### src/rtl/div4_seq.sv
// Sequential 4-bit unsigned restoring divider: one trial subtraction per cycle, MSB first.
// Optional DIV4_SEQ_DBZ_EN adds a dbz port and a short-circuit path for a zero divisor.
module div4_seq (
    input  logic       clk,
    input  logic       rst,
    input  logic       start,
    input  logic [3:0] a,
    input  logic [3:0] b,
    output logic       busy,
    output logic       done,
    output logic [3:0] q,
    output logic [3:0] r
`ifdef DIV4_SEQ_DBZ_EN
    ,
    output logic       dbz
`endif
);

    typedef enum logic [1:0] {
        IDLE = 2'd0,
        RUN  = 2'd1,
        DONE = 2'd2
    } state_t;

    state_t     state_q, state_d;
    logic [3:0] d_q, d_d;
    logic [3:0] b_q, b_d;
    logic [3:0] q_q, q_d;
    logic [3:0] r_q, r_d;
    logic [1:0] cnt_q, cnt_d;
    logic       dbz_q, dbz_d;

    logic [1:0] idx;
    logic       bit_in;
    logic       borrow;
    logic [3:0] rem_trial;
    logic       zdiv;

    always_ff @(posedge clk or posedge rst) begin
        if (rst) begin
            state_q <= IDLE;
            d_q     <= '0;
            b_q     <= '0;
            q_q     <= '0;
            r_q     <= '0;
            cnt_q   <= '0;
            dbz_q   <= 1'b0;
        end else begin
            state_q <= state_d;
            d_q     <= d_d;
            b_q     <= b_d;
            q_q     <= q_d;
            r_q     <= r_d;
            cnt_q   <= cnt_d;
            dbz_q   <= dbz_d;
        end
    end

    // Upper bit of the 5-bit trial is zero whenever there is no borrow, so only 4 bits are kept.
    always_comb begin
        idx       = 2'd3 - cnt_q;
        bit_in    = d_q[idx];
        borrow    = ({r_q, bit_in} < {1'b0, b_q});
        rem_trial = 4'({r_q, bit_in} - {1'b0, b_q});
`ifdef DIV4_SEQ_DBZ_EN
        zdiv      = (b_q == 4'd0);
`else
        zdiv      = 1'b0;
`endif
    end

    always_comb begin
        state_d = state_q;
        d_d     = d_q;
        b_d     = b_q;
        q_d     = q_q;
        r_d     = r_q;
        cnt_d   = cnt_q;
        dbz_d   = dbz_q;
        case (state_q)
            IDLE: begin
                if (start) begin
                    d_d     = a;
                    b_d     = b;
                    q_d     = '0;
                    r_d     = '0;
                    cnt_d   = '0;
                    dbz_d   = 1'b0;
                    state_d = RUN;
                end
            end
            RUN: begin
                if (zdiv) begin
                    q_d     = '1;
                    r_d     = d_q;
                    dbz_d   = 1'b1;
                    state_d = DONE;
                end else begin
                    if (!borrow) begin
                        q_d[idx] = 1'b1;
                        r_d      = rem_trial;
                    end else begin
                        q_d[idx] = 1'b0;
                        r_d      = {r_q[2:0], bit_in};
                    end
                    cnt_d = cnt_q + 2'd1;
                    if (cnt_q == 2'd3) state_d = DONE;
                end
            end
            DONE: state_d = IDLE;
            default: state_d = IDLE;
        endcase
    end

    assign busy = (state_q == RUN) && !zdiv;
    assign done = (state_q == DONE);
    assign q    = q_q;
    assign r    = r_q;
`ifdef DIV4_SEQ_DBZ_EN
    assign dbz  = dbz_q;
`else
    logic unused_dbz;
    assign unused_dbz = dbz_q;
`endif

endmodule

### config.mk
export PLATFORM = ihp-sg13g2
export DESIGN_NAME = div4_seq
export DESIGN_NICKNAME = d
export VERILOG_FILES = /design/src/rtl/div4_seq.sv
export SDC_FILE = /design/constraint.sdc
export NUM_CORES = 1
export LEC_CHECK = 0
export BUFFER_PORTS_ARGS = -buffer_cell sg13g2_buf_1
export CAP_MARGIN = 20
export CORE_MARGIN = 20
export CORE_UTILIZATION = 30
export DETAILED_ROUTE_END_ITERATION = 8
export PLACE_DENSITY_LB_ADDON = 0.3
export SLEW_MARGIN = 20
export SYNTH_ARGS = -nofsm -noshare
export SYNTH_HDL_FRONTEND = slang
export SYNTH_SLANG_ARGS = --single-unit
### constraint.sdc
create_clock -name clk -period 1.53 [get_ports clk]
set_input_delay 0.153 -clock clk [delete_from_list [all_inputs] [get_ports clk]]
set_output_delay 0.153 -clock clk [all_outputs]
set_load 0.005 [all_outputs]
==> results by group, run 1 <==
Status
  – Outcome: complete, no violations

Timing
  – RSZ-0062 raised after global routing: no
  – Worst slew pin tran: approximately 0.27 ns
  – Final period util: 85.1%
  – Pins over their slew limit: 0
  – Endpoints failing setup: 0
  – Setup ws final: approximately 0.23 ns
  – Minimum clock period: roughly 1.3 ns
  – Max-fanout violation count: 0
  – Sum of negative setup slack: 0 ns
  – Final Hold Viols: 0
  – Slew margin rel.: 89.1%
  – Achievable Freq: about 770 MHz
  – Clk_skew: around 0.0084 ns

Route
  – Final ANT Viol Nets: 0
  – DRT Pass-1 Iters: 4
  – Post-DR wirelength/cell: between 20 and 25 um
  – DRC marker count from the first detailed-route iteration: 46
  – # DRC: 0
  – Vias after detailed routing: 1219
  – WL final: between 4 and 5 mm
  – Via density: approximately 6.3

Power and ir drop
  – Int Power: 1.69 mW
  – VDD IR max: ~18 mV
  – Design Power: between 2 and 3 mW
  – P_leak: about 330 nW
  – Power per standard cell area: 1000 mW/mm2
  – Sw Pwr: roughly 0.92 mW
  – Sequential Power Share: a little under half
  – Clk network pwr share: 9.2%
  – Combinational fraction of design power: 45.6%
  – Switching portion of total power: a little over a third

CTS
  – Post-CTS setup buffer count: 0
  – Number of buffers created by CTS: 5
  – Clock sink count: 20
  – CTS tree: built
  – Clock tree buffer depth: 2
  – Worst-skew pair later-pin latency: approximately 0.19 ns
  – Root buffer cell: buf_4
  – Gates resized, CTS repair: 0
  – H-tree depth: 2
  – Worst-path clk slew: around 0.050 ns
  – Hold buffers post-CTS: 0

Final layout
  – Final nets: about 210
  – Ant diodes: 0
  – Share of cells above drive strength 1: between 5 and 6%
  – Layout area overhead: 8.21%

Placed design
  – Pre-CTS WS: approximately 0.23 ns
  – PortBufs: 20
  – Global placer's final weighted congestion: 0.486
  – Detailed Place HPWL: 3.54 mm

Global route
  – Number of global-route vias before repair: 1210
  – Largest net degree at the start of global routing: 9
  – Total track usage: under 10%
  – First-pass GRT wire length: approximately 7.4 mm
  – Initial antenna violation count: 0
  – Gr ovfl total: 0

Floorplan
  – Die W: roughly 130 um
  – Die height: approximately 130 um
  – Num rows: 23
  – Starting Density: 31.0%
  – Core ar.: slightly below 0.008 mm2
  – Die Area: 0.0168 mm2
  – Tapcell Cnt: 0
  – # IOs: 21

Synth
  – Post-synthesis sequential area ratio: ~41%
  – Synth area leader: dfrbpq_1
  – Synth Warn #: 1
  – Yosys top cell area share: 40.7%
  – Syn Area/Cell: 14.5 um2
  – Count of state elements after synthesis: 20
  – Most frequent cells after synthesis: nand2_1 (25), dfrbpq_1 (20), o21ai_1 (18)
  – Main synth FF type: dfrbpq_1
  – Synthesized area: approximately 0.0024 mm2
  – Yosys cell types: 29
  – Synth Instances: 166
  – Count leader, synth: nand2_1
  – Mapped Nets: between 150 and 200
  – Top cells by area, synth: dfrbpq_1 (41%), nand2_1 (7.5%), mux2_1 (6.8%), o21ai_1 (6.8%), nor2_1 (4.8%)

Worst setup path
  – CP Capture Type: flip-flop
  – CP required: 1.60 ns
  – CP Launch Type: flip-flop
  – Crit path launch: cnt_q[1]
  – Crit path capture: q[1]
  – Critical-path top delay cell: or4_1
  – R2R Setup Slk: 0.23 ns
  – Worst path cell trace: mux2_2 > nor2_2 > a221oi_1 > or4_1 > a21oi_2 > o21ai_1
  – Crit path kind: flip-flop to flip-flop
  – CP Max Fanout: 7
  – Slowest Stage Delay on Critical Path: ~0.32 ns
  – R2r endpoint: q[1]
  – Worst Path Arrival: 1.37 ns
  – Launch point of the worst reg-to-reg path: cnt_q[1]
  – Reg2reg path depth: 6

Run
  – Max Cap Viol: 0

Hold path
  – Hold Crit Class: primary input to flip-flop
## cell families after synthesis
| group | share of synthesized area, % |
|---|---|
| buf+inv | 7.61 |
| mux | 7.61 |
| compound gates | 13.7 |
| simple gates | 30.4 |
| flops | 40.7 |
## metrics by stage
step                      utilization [%]  instances  cell area, um2  hold WS, ns
after floorplan                         -        166            2410        0.249
final                                33.6        194            2610        0.111
after detailed placement             32.7        189            2530        0.287
after global routing                 33.6        194            2610        0.110
after CTS                            33.6        194            2610        0.107
after global placement               32.7        189            2530        0.283
## critical path, delay by kind of cell, from the launching register on
kind	cells	cell delay [ns]
simple gates	2	0.44
mux	1	0.23
flops	1	0.23
compound gates	3	0.29
## area by class of cell
type,count,area [um2]
fillers,528,5150
multi-input cells,125,1250
flip-flops and latches,20,980
repair buffers,34,254
clock buffers,5,72.6
inverters,10,54.4
## worst min-delay path by stage
stage | start | end | slack (ns) | cells past startpoint
6_report | b[2] | b_q[2] | 0.11 | 3
5_1_grt | b[2] | b_q[2] | 0.11 | 3
4_1_cts | b[2] | b_q[2] | 0.11 | 3
3_5_place_dp | q[2] | q[2] | 0.29 | 2
3_3_place_gp | q[2] | q[2] | 0.28 | 2
2_1_floorplan | b[0] | b_q[0] | 0.25 | 2
## layout by cell type, fill, tap and decap left out, types with 2 or more instances in the layout
| cell type | count |
|---|---|
| dfrbpq_1 | 20 |
| nand3b_1 | 3 |
| nand2b_1 | 3 |
| a21o_1 | 3 |
| a21oi_2 | 2 |
| buf_4 | 6 |
| o21ai_1 | 18 |
| nand2_1 | 25 |
| nor3_1 | 8 |
| inv_1 | 10 |
| nor2_1 | 16 |
| buf_1 | 33 |
| nor2b_1 | 6 |
| nand4_1 | 4 |
| a221oi_1 | 5 |
| nand3_1 | 8 |
| a21oi_1 | 3 |
| mux2_1 | 9 |
| nor4_1 | 4 |
## metal layers
| metal | vias up | part of all wire [%] | GRT usage, % | wire (um) |
|---|---|---|---|---|
| Metal1 | 654 | - | - | - |
| Metal2 | 540 | 51 | 9.24 | 2290 |
| Metal3 | 25 | 47 | 6.53 | 2110 |
| Metal4 | 0 | 1.6 | 0 | 73 |
| Metal5 | - | 0 | 0 | 0 |
## sequential cells by signal (all words and copies together), names as in the netlist
| register | flops |
|---|---|
| b_q | 4 |
| cnt_q | 2 |
| d_q | 4 |
| q | 4 |
| r | 4 |
| state_q | 2 |
## power by group through the flow
stage / logic (mW) / registers (mW) / clock network (mW)
after CTS: 1.20 / 1.18 / 0.248
after floorplan: 1.00 / 1.14 / 0
after detailed placement: 1.20 / 1.19 / 0
after global routing: 1.36 / 1.21 / 0.268
after global placement: 1.19 / 1.19 / 0
final: 1.19 / 1.18 / 0.240
(Power assumes the default switching activity.)
==> run 2, diff against run 1 <==
- CORE_UTILIZATION: 30 -> 57
==> run 2 against run 1 <==
  * Clock-buffer cell count unchanged
  * Sequential power is essentially flat
  * Final cell count down 1.0%
  * Power down 2.0%
  * Clock skew increased by 0.0017 ns
  * Largest cell class unchanged
==> results by group, run 2 (synthesis results as in run 1) <==
Timing
  – Sum of negative setup slack: 0 ns (unchanged)
  – Endpoints failing setup: 0 (unchanged)
  – Final Hold Viols: 0 (unchanged)
  – Final period util: 84.6% (-0.47 points)
  – Pins over their slew limit: 0 (unchanged)
  – Slew margin rel.: 87.7% (-1.4 points)
  – Minimum clock period: 1.29 ns (-0.00713 ns)
  – RSZ-0062 raised after global routing: no
  – Achievable Freq: 773 MHz (+0.55%)
  – Max-fanout violation count: 0 (unchanged)
  – Worst slew pin tran: 0.308 ns (+0.0353 ns)
  – Clk_skew: 0.0100 ns (+0.00165 ns)

Final layout
  – Highest-count cells in the layout ignoring fill and taps: buf_1 (31), nand2_1 (25), dfrbpq_1 (20)
  – Sequential Area: 980 um2 (unchanged)
  – Multi-input gate area: 0.00125 mm2 (unchanged)
  – Final core occ: 65.3% (+32 points)
  – Layout area overhead: 6.25%
  – Final nets: 205 (-0.97%)
  – Commonest non-fill, non-tap cell in the layout: buf_1
  – Post-Layout Cell Count: 192 (-1.0%)
  – Share of cells above drive strength 1: 5.73% (+0.059 points)
  – Ant diodes: 0 (unchanged)
  – Fillers: 200 (-62%)

Floorplan
  – Die Area: 0.0110 mm2 (-34%)
  – Core ar.: 0.00392 mm2 (-50%)
  – Tapcell Cnt: 0 (unchanged)
  – Num rows: 16 (-30%)
  – Die W: 105 um (-19%)
  – # IOs: 21 (unchanged)
  – Die height: 105 um (-19%)
  – Starting Density: 61.5% (+30 points)

Route
  – Wl on Metal2: 2.22 mm (-2.9%)
  – DRC marker count from the first detailed-route iteration: 123 (+170%)
  – DR WL Metal4: 351 um (+380%)
  – Metal3 Wirelength: 1.94 mm (-7.8%)
  – Post-DR wirelength/cell: 23.5 um (+2.1%)
  – Final ANT Viol Nets: 0 (unchanged)
  – WL final: 4.52 mm (+1.1%)
  – # DRC: 0 (unchanged)
  – Vias after detailed routing: 1258 (+3.2%)
  – DRT Pass-1 Iters: 4 (unchanged)
  – Via density: 6.55 (+4.3%)

Global route
  – Initial antenna violation count: 0 (unchanged)
  – Most used routing layer: Metal2
  – Metal4 GRT Util: 0.270% (+0.27 points)
  – Metal2 usage: 16.4% (+7.2 points)
  – Largest net degree at the start of global routing: 9 (unchanged)
  – GR Layer Usage Metal3: 9.24% (+2.7 points)
  – Gr ovfl total: 0 (unchanged)
  – Number of global-route vias before repair: 1222 (+0.99%)
  – Total track usage: 6.22% (+2.4 points)
  – First-pass GRT wire length: 7.42 mm (about the same)

Worst setup path
  – Crit path launch: cnt_q[1]
  – Worst Path Arrival: 1.37 ns (about the same)
  – CP required: 1.61 ns (about the same)
  – Launch point of the worst reg-to-reg path: cnt_q[1]
  – CP Launch Type: flip-flop
  – CP Max Fanout: 7 (unchanged)
  – CP Capture Type: flip-flop
  – R2R Setup Slk: 0.24 ns (about the same)
  – Crit path kind: flip-flop to flip-flop

CTS
  – Worst-skew pair later-pin latency: 0.19 ns (about the same)
  – Number of buffers created by CTS: 5 (unchanged)
  – CTS tree: built
  – Gates resized, CTS repair: 0 (unchanged)
  – Root buffer cell: buf_2
  – H-tree depth: 2 (unchanged)
  – Clock sink count: 20 (unchanged)
  – Clock tree buffer depth: 2 (unchanged)
  – Worst-path clk slew: 0.06 ns (about the same)
  – Hold buffers post-CTS: 0 (unchanged)
  – Post-CTS setup buffer count: 0 (unchanged)

Hold path
  – Hold Crit Class: primary input to flip-flop
  – Hold Crit Start: b[1]

Placed design
  – Global placer's final weighted congestion: 0.503 (+3.5%)
  – Detailed Place HPWL: 3.62 mm (+2.1%)
  – Placed Instances: 187 (-1.1%)
  – PortBufs: 20 (unchanged)

Power and ir drop
  – P_leak: 97.7 nW (-70%)
  – Power per standard cell area: 999 mW/mm2 (-0.19%)
  – Design Power: 2.56 mW (-2.0%)
  – VDD IR max: 6.26 mV (-64%)

Status
  – Outcome: complete, no violations

Run
  – Max Cap Viol: 0 (unchanged)
run 2: cell types whose count changed in the layout (fill, tap and decap cells not counted), sizes merged:
| cell | delta |
|---|---|
| buf | -2 |
run 2: stage by stage:
| step | hold WS (ns) | worst slack (ns) | cell area (um2) |
|---|---|---|---|
| after floorplan | 0.249 | 0.328 | 2410 |
| after global placement | 0.285 | 0.302 | 2510 |
| after detailed placement | 0.294 | 0.238 | 2510 |
| after CTS | 0.0949 | 0.248 | 2560 |
| after global routing | 0.0911 | 0.168 | 2560 |
| final | 0.102 | 0.236 | 2560 |
run 2: final timing paths:
path / endpoint / cells past startpoint
max: q[2] / 6
min reg2reg: q[1] / 2
max reg2reg: q[2] / 6
max in group asynchronous: q[2] / 3
min in group asynchronous: cnt_q[0] / 2
min: b_q[1] / 3
run 2: per-layer routing:
layer / share of wire (%) / vias up
Metal1: - / 643
Metal5: 0 / -
Metal2: 49 / 550
Metal3: 43 / 65
Metal4: 7.8 / 0
run 2: where the power goes:
part	internal [mW]	switching, mW	total [mW]
Combinational	0.514	0.690	1.20
Clock	0.0652	0.113	0.178
Sequential	1.04	0.139	1.18
Total	1.62	0.942	2.56
run 2: worst max-delay path: stages (launching register included):
cell,delay (ns)
dfrbpq_1,0.24
mux2_2,0.23
nor2_2,0.12
a221oi_1,0.06
or4_1,0.32
a21oi_2,0.13
o21ai_1,0.08
run 2: final cells by class:
class / count / area share (%)
sequential: 20 / 38.3
inverter: 10 / 2.13
multi-input combinational: 125 / 48.7
clock buffer: 5 / 1.77
timing repair buffer: 32 / 9.14
==> run 3, diff against run 2 <==
- ABC_AREA: not set -> 1
- CORE_AREA: not set -> 20 20 83 86
- CORE_MARGIN: 20 -> not set
- CORE_UTILIZATION: 57 -> not set
- DIE_AREA: not set -> 0 0 103 106
- clock period: 1.53 -> 1.1 ns (I/O delays scaled with it)
==> run 3 against run 2 <==
  * The run now ends with negative setup slack unresolved
  * Clock-buffer cell count grew 2
  * Setup slack lost 0.30 ns
  * Power rose by 30%
  * Wire length shrank 29%
  * Combinational power grew 19%
  * Non-clock buffer count increased by 9
  * Fmax grew 11%
  * Clock power grew 50%
  * First-iteration DRC count fell by 60%
  * Sequential share of layout area rose by 5.7 points
  * Via count is 32% lower
  * Critical path depth is 10 higher
  * Critical endpoint is now r[0]
  * Highest routed layer unchanged
==> results by group, run 3 <==
Status
  – Outcome: finished with violations
  – Failing checks: negative setup slack

Power and ir drop
  – Power per standard cell area: 1490 mW/mm2 (+49%)
  – Design Power: 3.33 mW (+30%)
  – VDD IR max: 8.51 mV (+36%)
  – P_leak: 105 nW (+7.6%)

Global route
  – Total track usage: 4.52% (-1.7 points)
  – Gr ovfl total: 0 (unchanged)
  – First-pass GRT wire length: 5.37 mm (-28%)
  – Initial antenna violation count: 0 (unchanged)
  – Number of global-route vias before repair: 917 (-25%)
  – Largest net degree at the start of global routing: 9 (unchanged)

Placed design
  – Detailed Place HPWL: 2.55 mm (-30%)
  – Placed Instances: 150 (-20%)
  – Global placer's final weighted congestion: 0.492 (-2.2%)
  – PortBufs: 20 (unchanged)

Worst setup path
  – Worst Path Arrival: 1.25 ns (-0.12 ns)
  – Crit path kind: flip-flop to flip-flop
  – CP Launch Type: flip-flop
  – R2r endpoint: r[0]
  – CP Max Fanout: 6 (-1)
  – CP required: 1.18 ns (-0.43 ns)
  – CP Capture Type: flip-flop
  – Launch point of the worst reg-to-reg path: cnt_q[0]
  – Reg2reg path depth: 16 (+10)
  – R2R Setup Slk: -0.07 ns (-0.30 ns)

Timing
  – Achievable Freq: 856 MHz (+11%)
  – RSZ-0062 raised after global routing: yes
  – Setup ws final: -0.0677 ns (-0.303 ns)
  – Max-fanout violation count: 0 (unchanged)
  – Endpoints failing setup: 6 (+6)
  – Final Hold Viols: 0 (unchanged)
  – Pins over their slew limit: 0 (unchanged)
  – Clk_skew: 0.0111 ns (+0.00105 ns)
  – Final period util: 106% (+22 points)
  – Minimum clock period: 1.17 ns (-0.127 ns)
  – Worst slew pin tran: 0.240 ns (-0.0684 ns)
  – Slew margin rel.: 90.4% (+2.7 points)

CTS
  – CTS tree: built
  – H-tree depth: 2 (unchanged)
  – Clock tree buffer depth: 2 (unchanged)
  – Worst-skew pair later-pin latency: 0.19 ns (about the same)
  – Root buffer cell: buf_2
  – Worst-path clk slew: 0.07 ns (about the same)
  – Number of buffers created by CTS: 5 (unchanged)
  – Clock sink count: 20 (unchanged)

Route
  – Via density: 5.26 (-20%)
  – Wl on Metal2: 1.76 mm (-21%)
  – # DRC: 0 (unchanged)
  – Vias after detailed routing: 852 (-32%)
  – Final ANT Viol Nets: 0 (unchanged)
  – DR WL Metal4: 88 um (-75%)
  – DRT Pass-1 Iters: 4 (unchanged)
  – DRC marker count from the first detailed-route iteration: 49 (-60%)
  – WL final: 3.22 mm (-29%)
  – Metal3 Wirelength: 1.37 mm (-29%)
  – Post-DR wirelength/cell: 19.8 um (-16%)

Final layout
  – Layout area overhead: 20.0%
  – Final nets: 173 (-16%)
  – Post-Layout Cell Count: 162 (-16%)
  – Commonest non-fill, non-tap cell in the layout: buf_1
  – Fillers: 216 (+8.0%)
  – Highest-count cells in the layout ignoring fill and taps: buf_1 (39), dfrbpq_1 (18), inv_1 (15), nand2_1 (15), o21ai_1 (13)
  – Share of cells above drive strength 1: 17.3% (+12 points)
  – Ant diodes: 0 (unchanged)

Hold path
  – WHS Endpoint: b_q[3]
  – Hold Crit Class: primary input to flip-flop
  – Hold Crit Start: b[3]
  – Hold Path Depth: 3 (unchanged)

Floorplan
  – Num rows: 16 (unchanged)
  – Tapcell Cnt: 0 (unchanged)
  – Starting Density: 49.4% (-12 points)
  – Core ar.: 0.00377 mm2 (-3.7%)
  – # IOs: 21 (unchanged)
  – Die W: 103 um (-1.9%)
  – Die Area: 0.0109 mm2 (-1.0%)
  – Die height: 106 um (+0.94%)

Synth
  – Count of state elements after synthesis: 20 (unchanged)
  – Syn Area/Cell: 16.2 um2 (+12%)
  – Main synth FF type: dfrbpq_1
  – Most frequent cells after synthesis: dfrbpq_1 (20), inv_1 (15), nand2_1 (15)
  – Yosys cell types: 16 (-45%)
  – Mapped Nets: 126 (-29%)
  – Yosys top cell area share: 52.6% (+12 points)
  – Post-synthesis sequential area ratio: 52.6% (+12 points)
  – Synth Instances: 115 (-31%)
  – Top cells by area, synth: dfrbpq_1 (53%), mux2_1 (6.8%), o21ai_1 (6.3%), nand2_1 (5.8%), nand2_2 (5.8%)
  – Synth Warn #: 1 (unchanged)
  – Synthesized area: 0.00186 mm2 (-23%)
  – Count leader, synth: dfrbpq_1
  – Synth area leader: dfrbpq_1

Run
  – Max Cap Viol: 0 (unchanged)
-- run 3: cell types whose count changed after synthesis, sizes merged, moves of 6 or more --
| cell | change |
|---|---|
| nor2 | -8 |
| nor2b | -6 |
| inv | +7 |
| nor3 | -7 |
| buf | -10 |
-- run 3: worst max-delay path by stage --
| stage | from | to | slack (ns) |
|---|---|---|---|
| global route | cnt_q[0] | r[0] | -0.14 |
| detailed placement | cnt_q[1] | q[1] | -0.05 |
| CTS | cnt_q[1] | r[0] | -0.04 |
| finish | cnt_q[0] | r[0] | -0.07 |
| global placement | cnt_q[1] | q[1] | -0.02 |
| floorplan | cnt_q[0] | r[0] | 0.03 |
-- run 3: layer usage --
layer / vias up / global-route usage, % / part of all wire (%)
Metal2: 361 / 12.1 / 55
Metal5: - / 0 / 0
Metal4: 0 / 0 / 2.7
Metal1: 481 / - / -
Metal3: 10 / 6.75 / 43
-- run 3: cell type report --
type / count / area, um2 / area share [%]
Sequential cell: 20 / 983 / 44.0
Multi-Input combinational cell: 77 / 786 / 35.1
Timing Repair Buffer: 41 / 310 / 13.9
Inverter: 17 / 96.2 / 4.30
Clock buffer: 7 / 59.9 / 2.68
-- run 3: worst max-delay path, cell delays in order, from the launching register on --
cell and delay (ns):
dfrbpq_2 0.22, buf_1 0.08, nand3_1 0.08, nand2_2 0.05, nor2_2 0.04, nand2_2 0.04
nand2_2 0.05, nand2_2 0.04, nand2_2 0.05, nand2_2 0.04, nand2_2 0.05, nand2_2 0.04
buf_4 0.10, nand2_1 0.05, nand2_1 0.04, nand3_1 0.07, nand2_1 0.04
-- run 3: logic make-up (layout without fill, tap and decap cells) --
group	Yosys count	after routing	synth area share [%]
compound gates	22	22	11.0
simple gates	43	43	20.2
flops	20	20	52.6
buf+inv	18	65	5.55
xor+xnor	5	5	3.89
mux	7	7	6.82
-- run 3: report_power, final --
part | switching (mW) | internal, mW | total [mW]
combinational | 0.762 | 0.665 | 1.43
clock | 0.156 | 0.111 | 0.267
sequential | 0.166 | 1.47 | 1.63
-- run 3: through the flow --
step	utilization (%)	setup slack, ns	hold WS, ns	setup TNS, ns	area (um2)
after CTS	58.5	-0.0431	0.0879	-0.200	2210
after floorplan	-	0.0259	0.224	0	1870
after global routing	59.2	-0.145	0.0757	-0.953	2240
after detailed placement	56.5	-0.0503	0.299	-0.239	2130
final	59.2	-0.0677	0.0911	-0.276	2240
after global placement	56.5	-0.0183	0.285	-0.0624	2130
-- run 3: repair_timing --
| item | 4_1_cts | 5_1_grt |
|---|---|---|
| setup buffers | 2 | 3 |
| gates cloned | 0 | 0 |
| pin swaps | 0 | 4 |
| endpoints found under the setup margin | 7 | 8 |
| hold buffers | 0 | 0 |
| resized for setup | 1 | 1 |
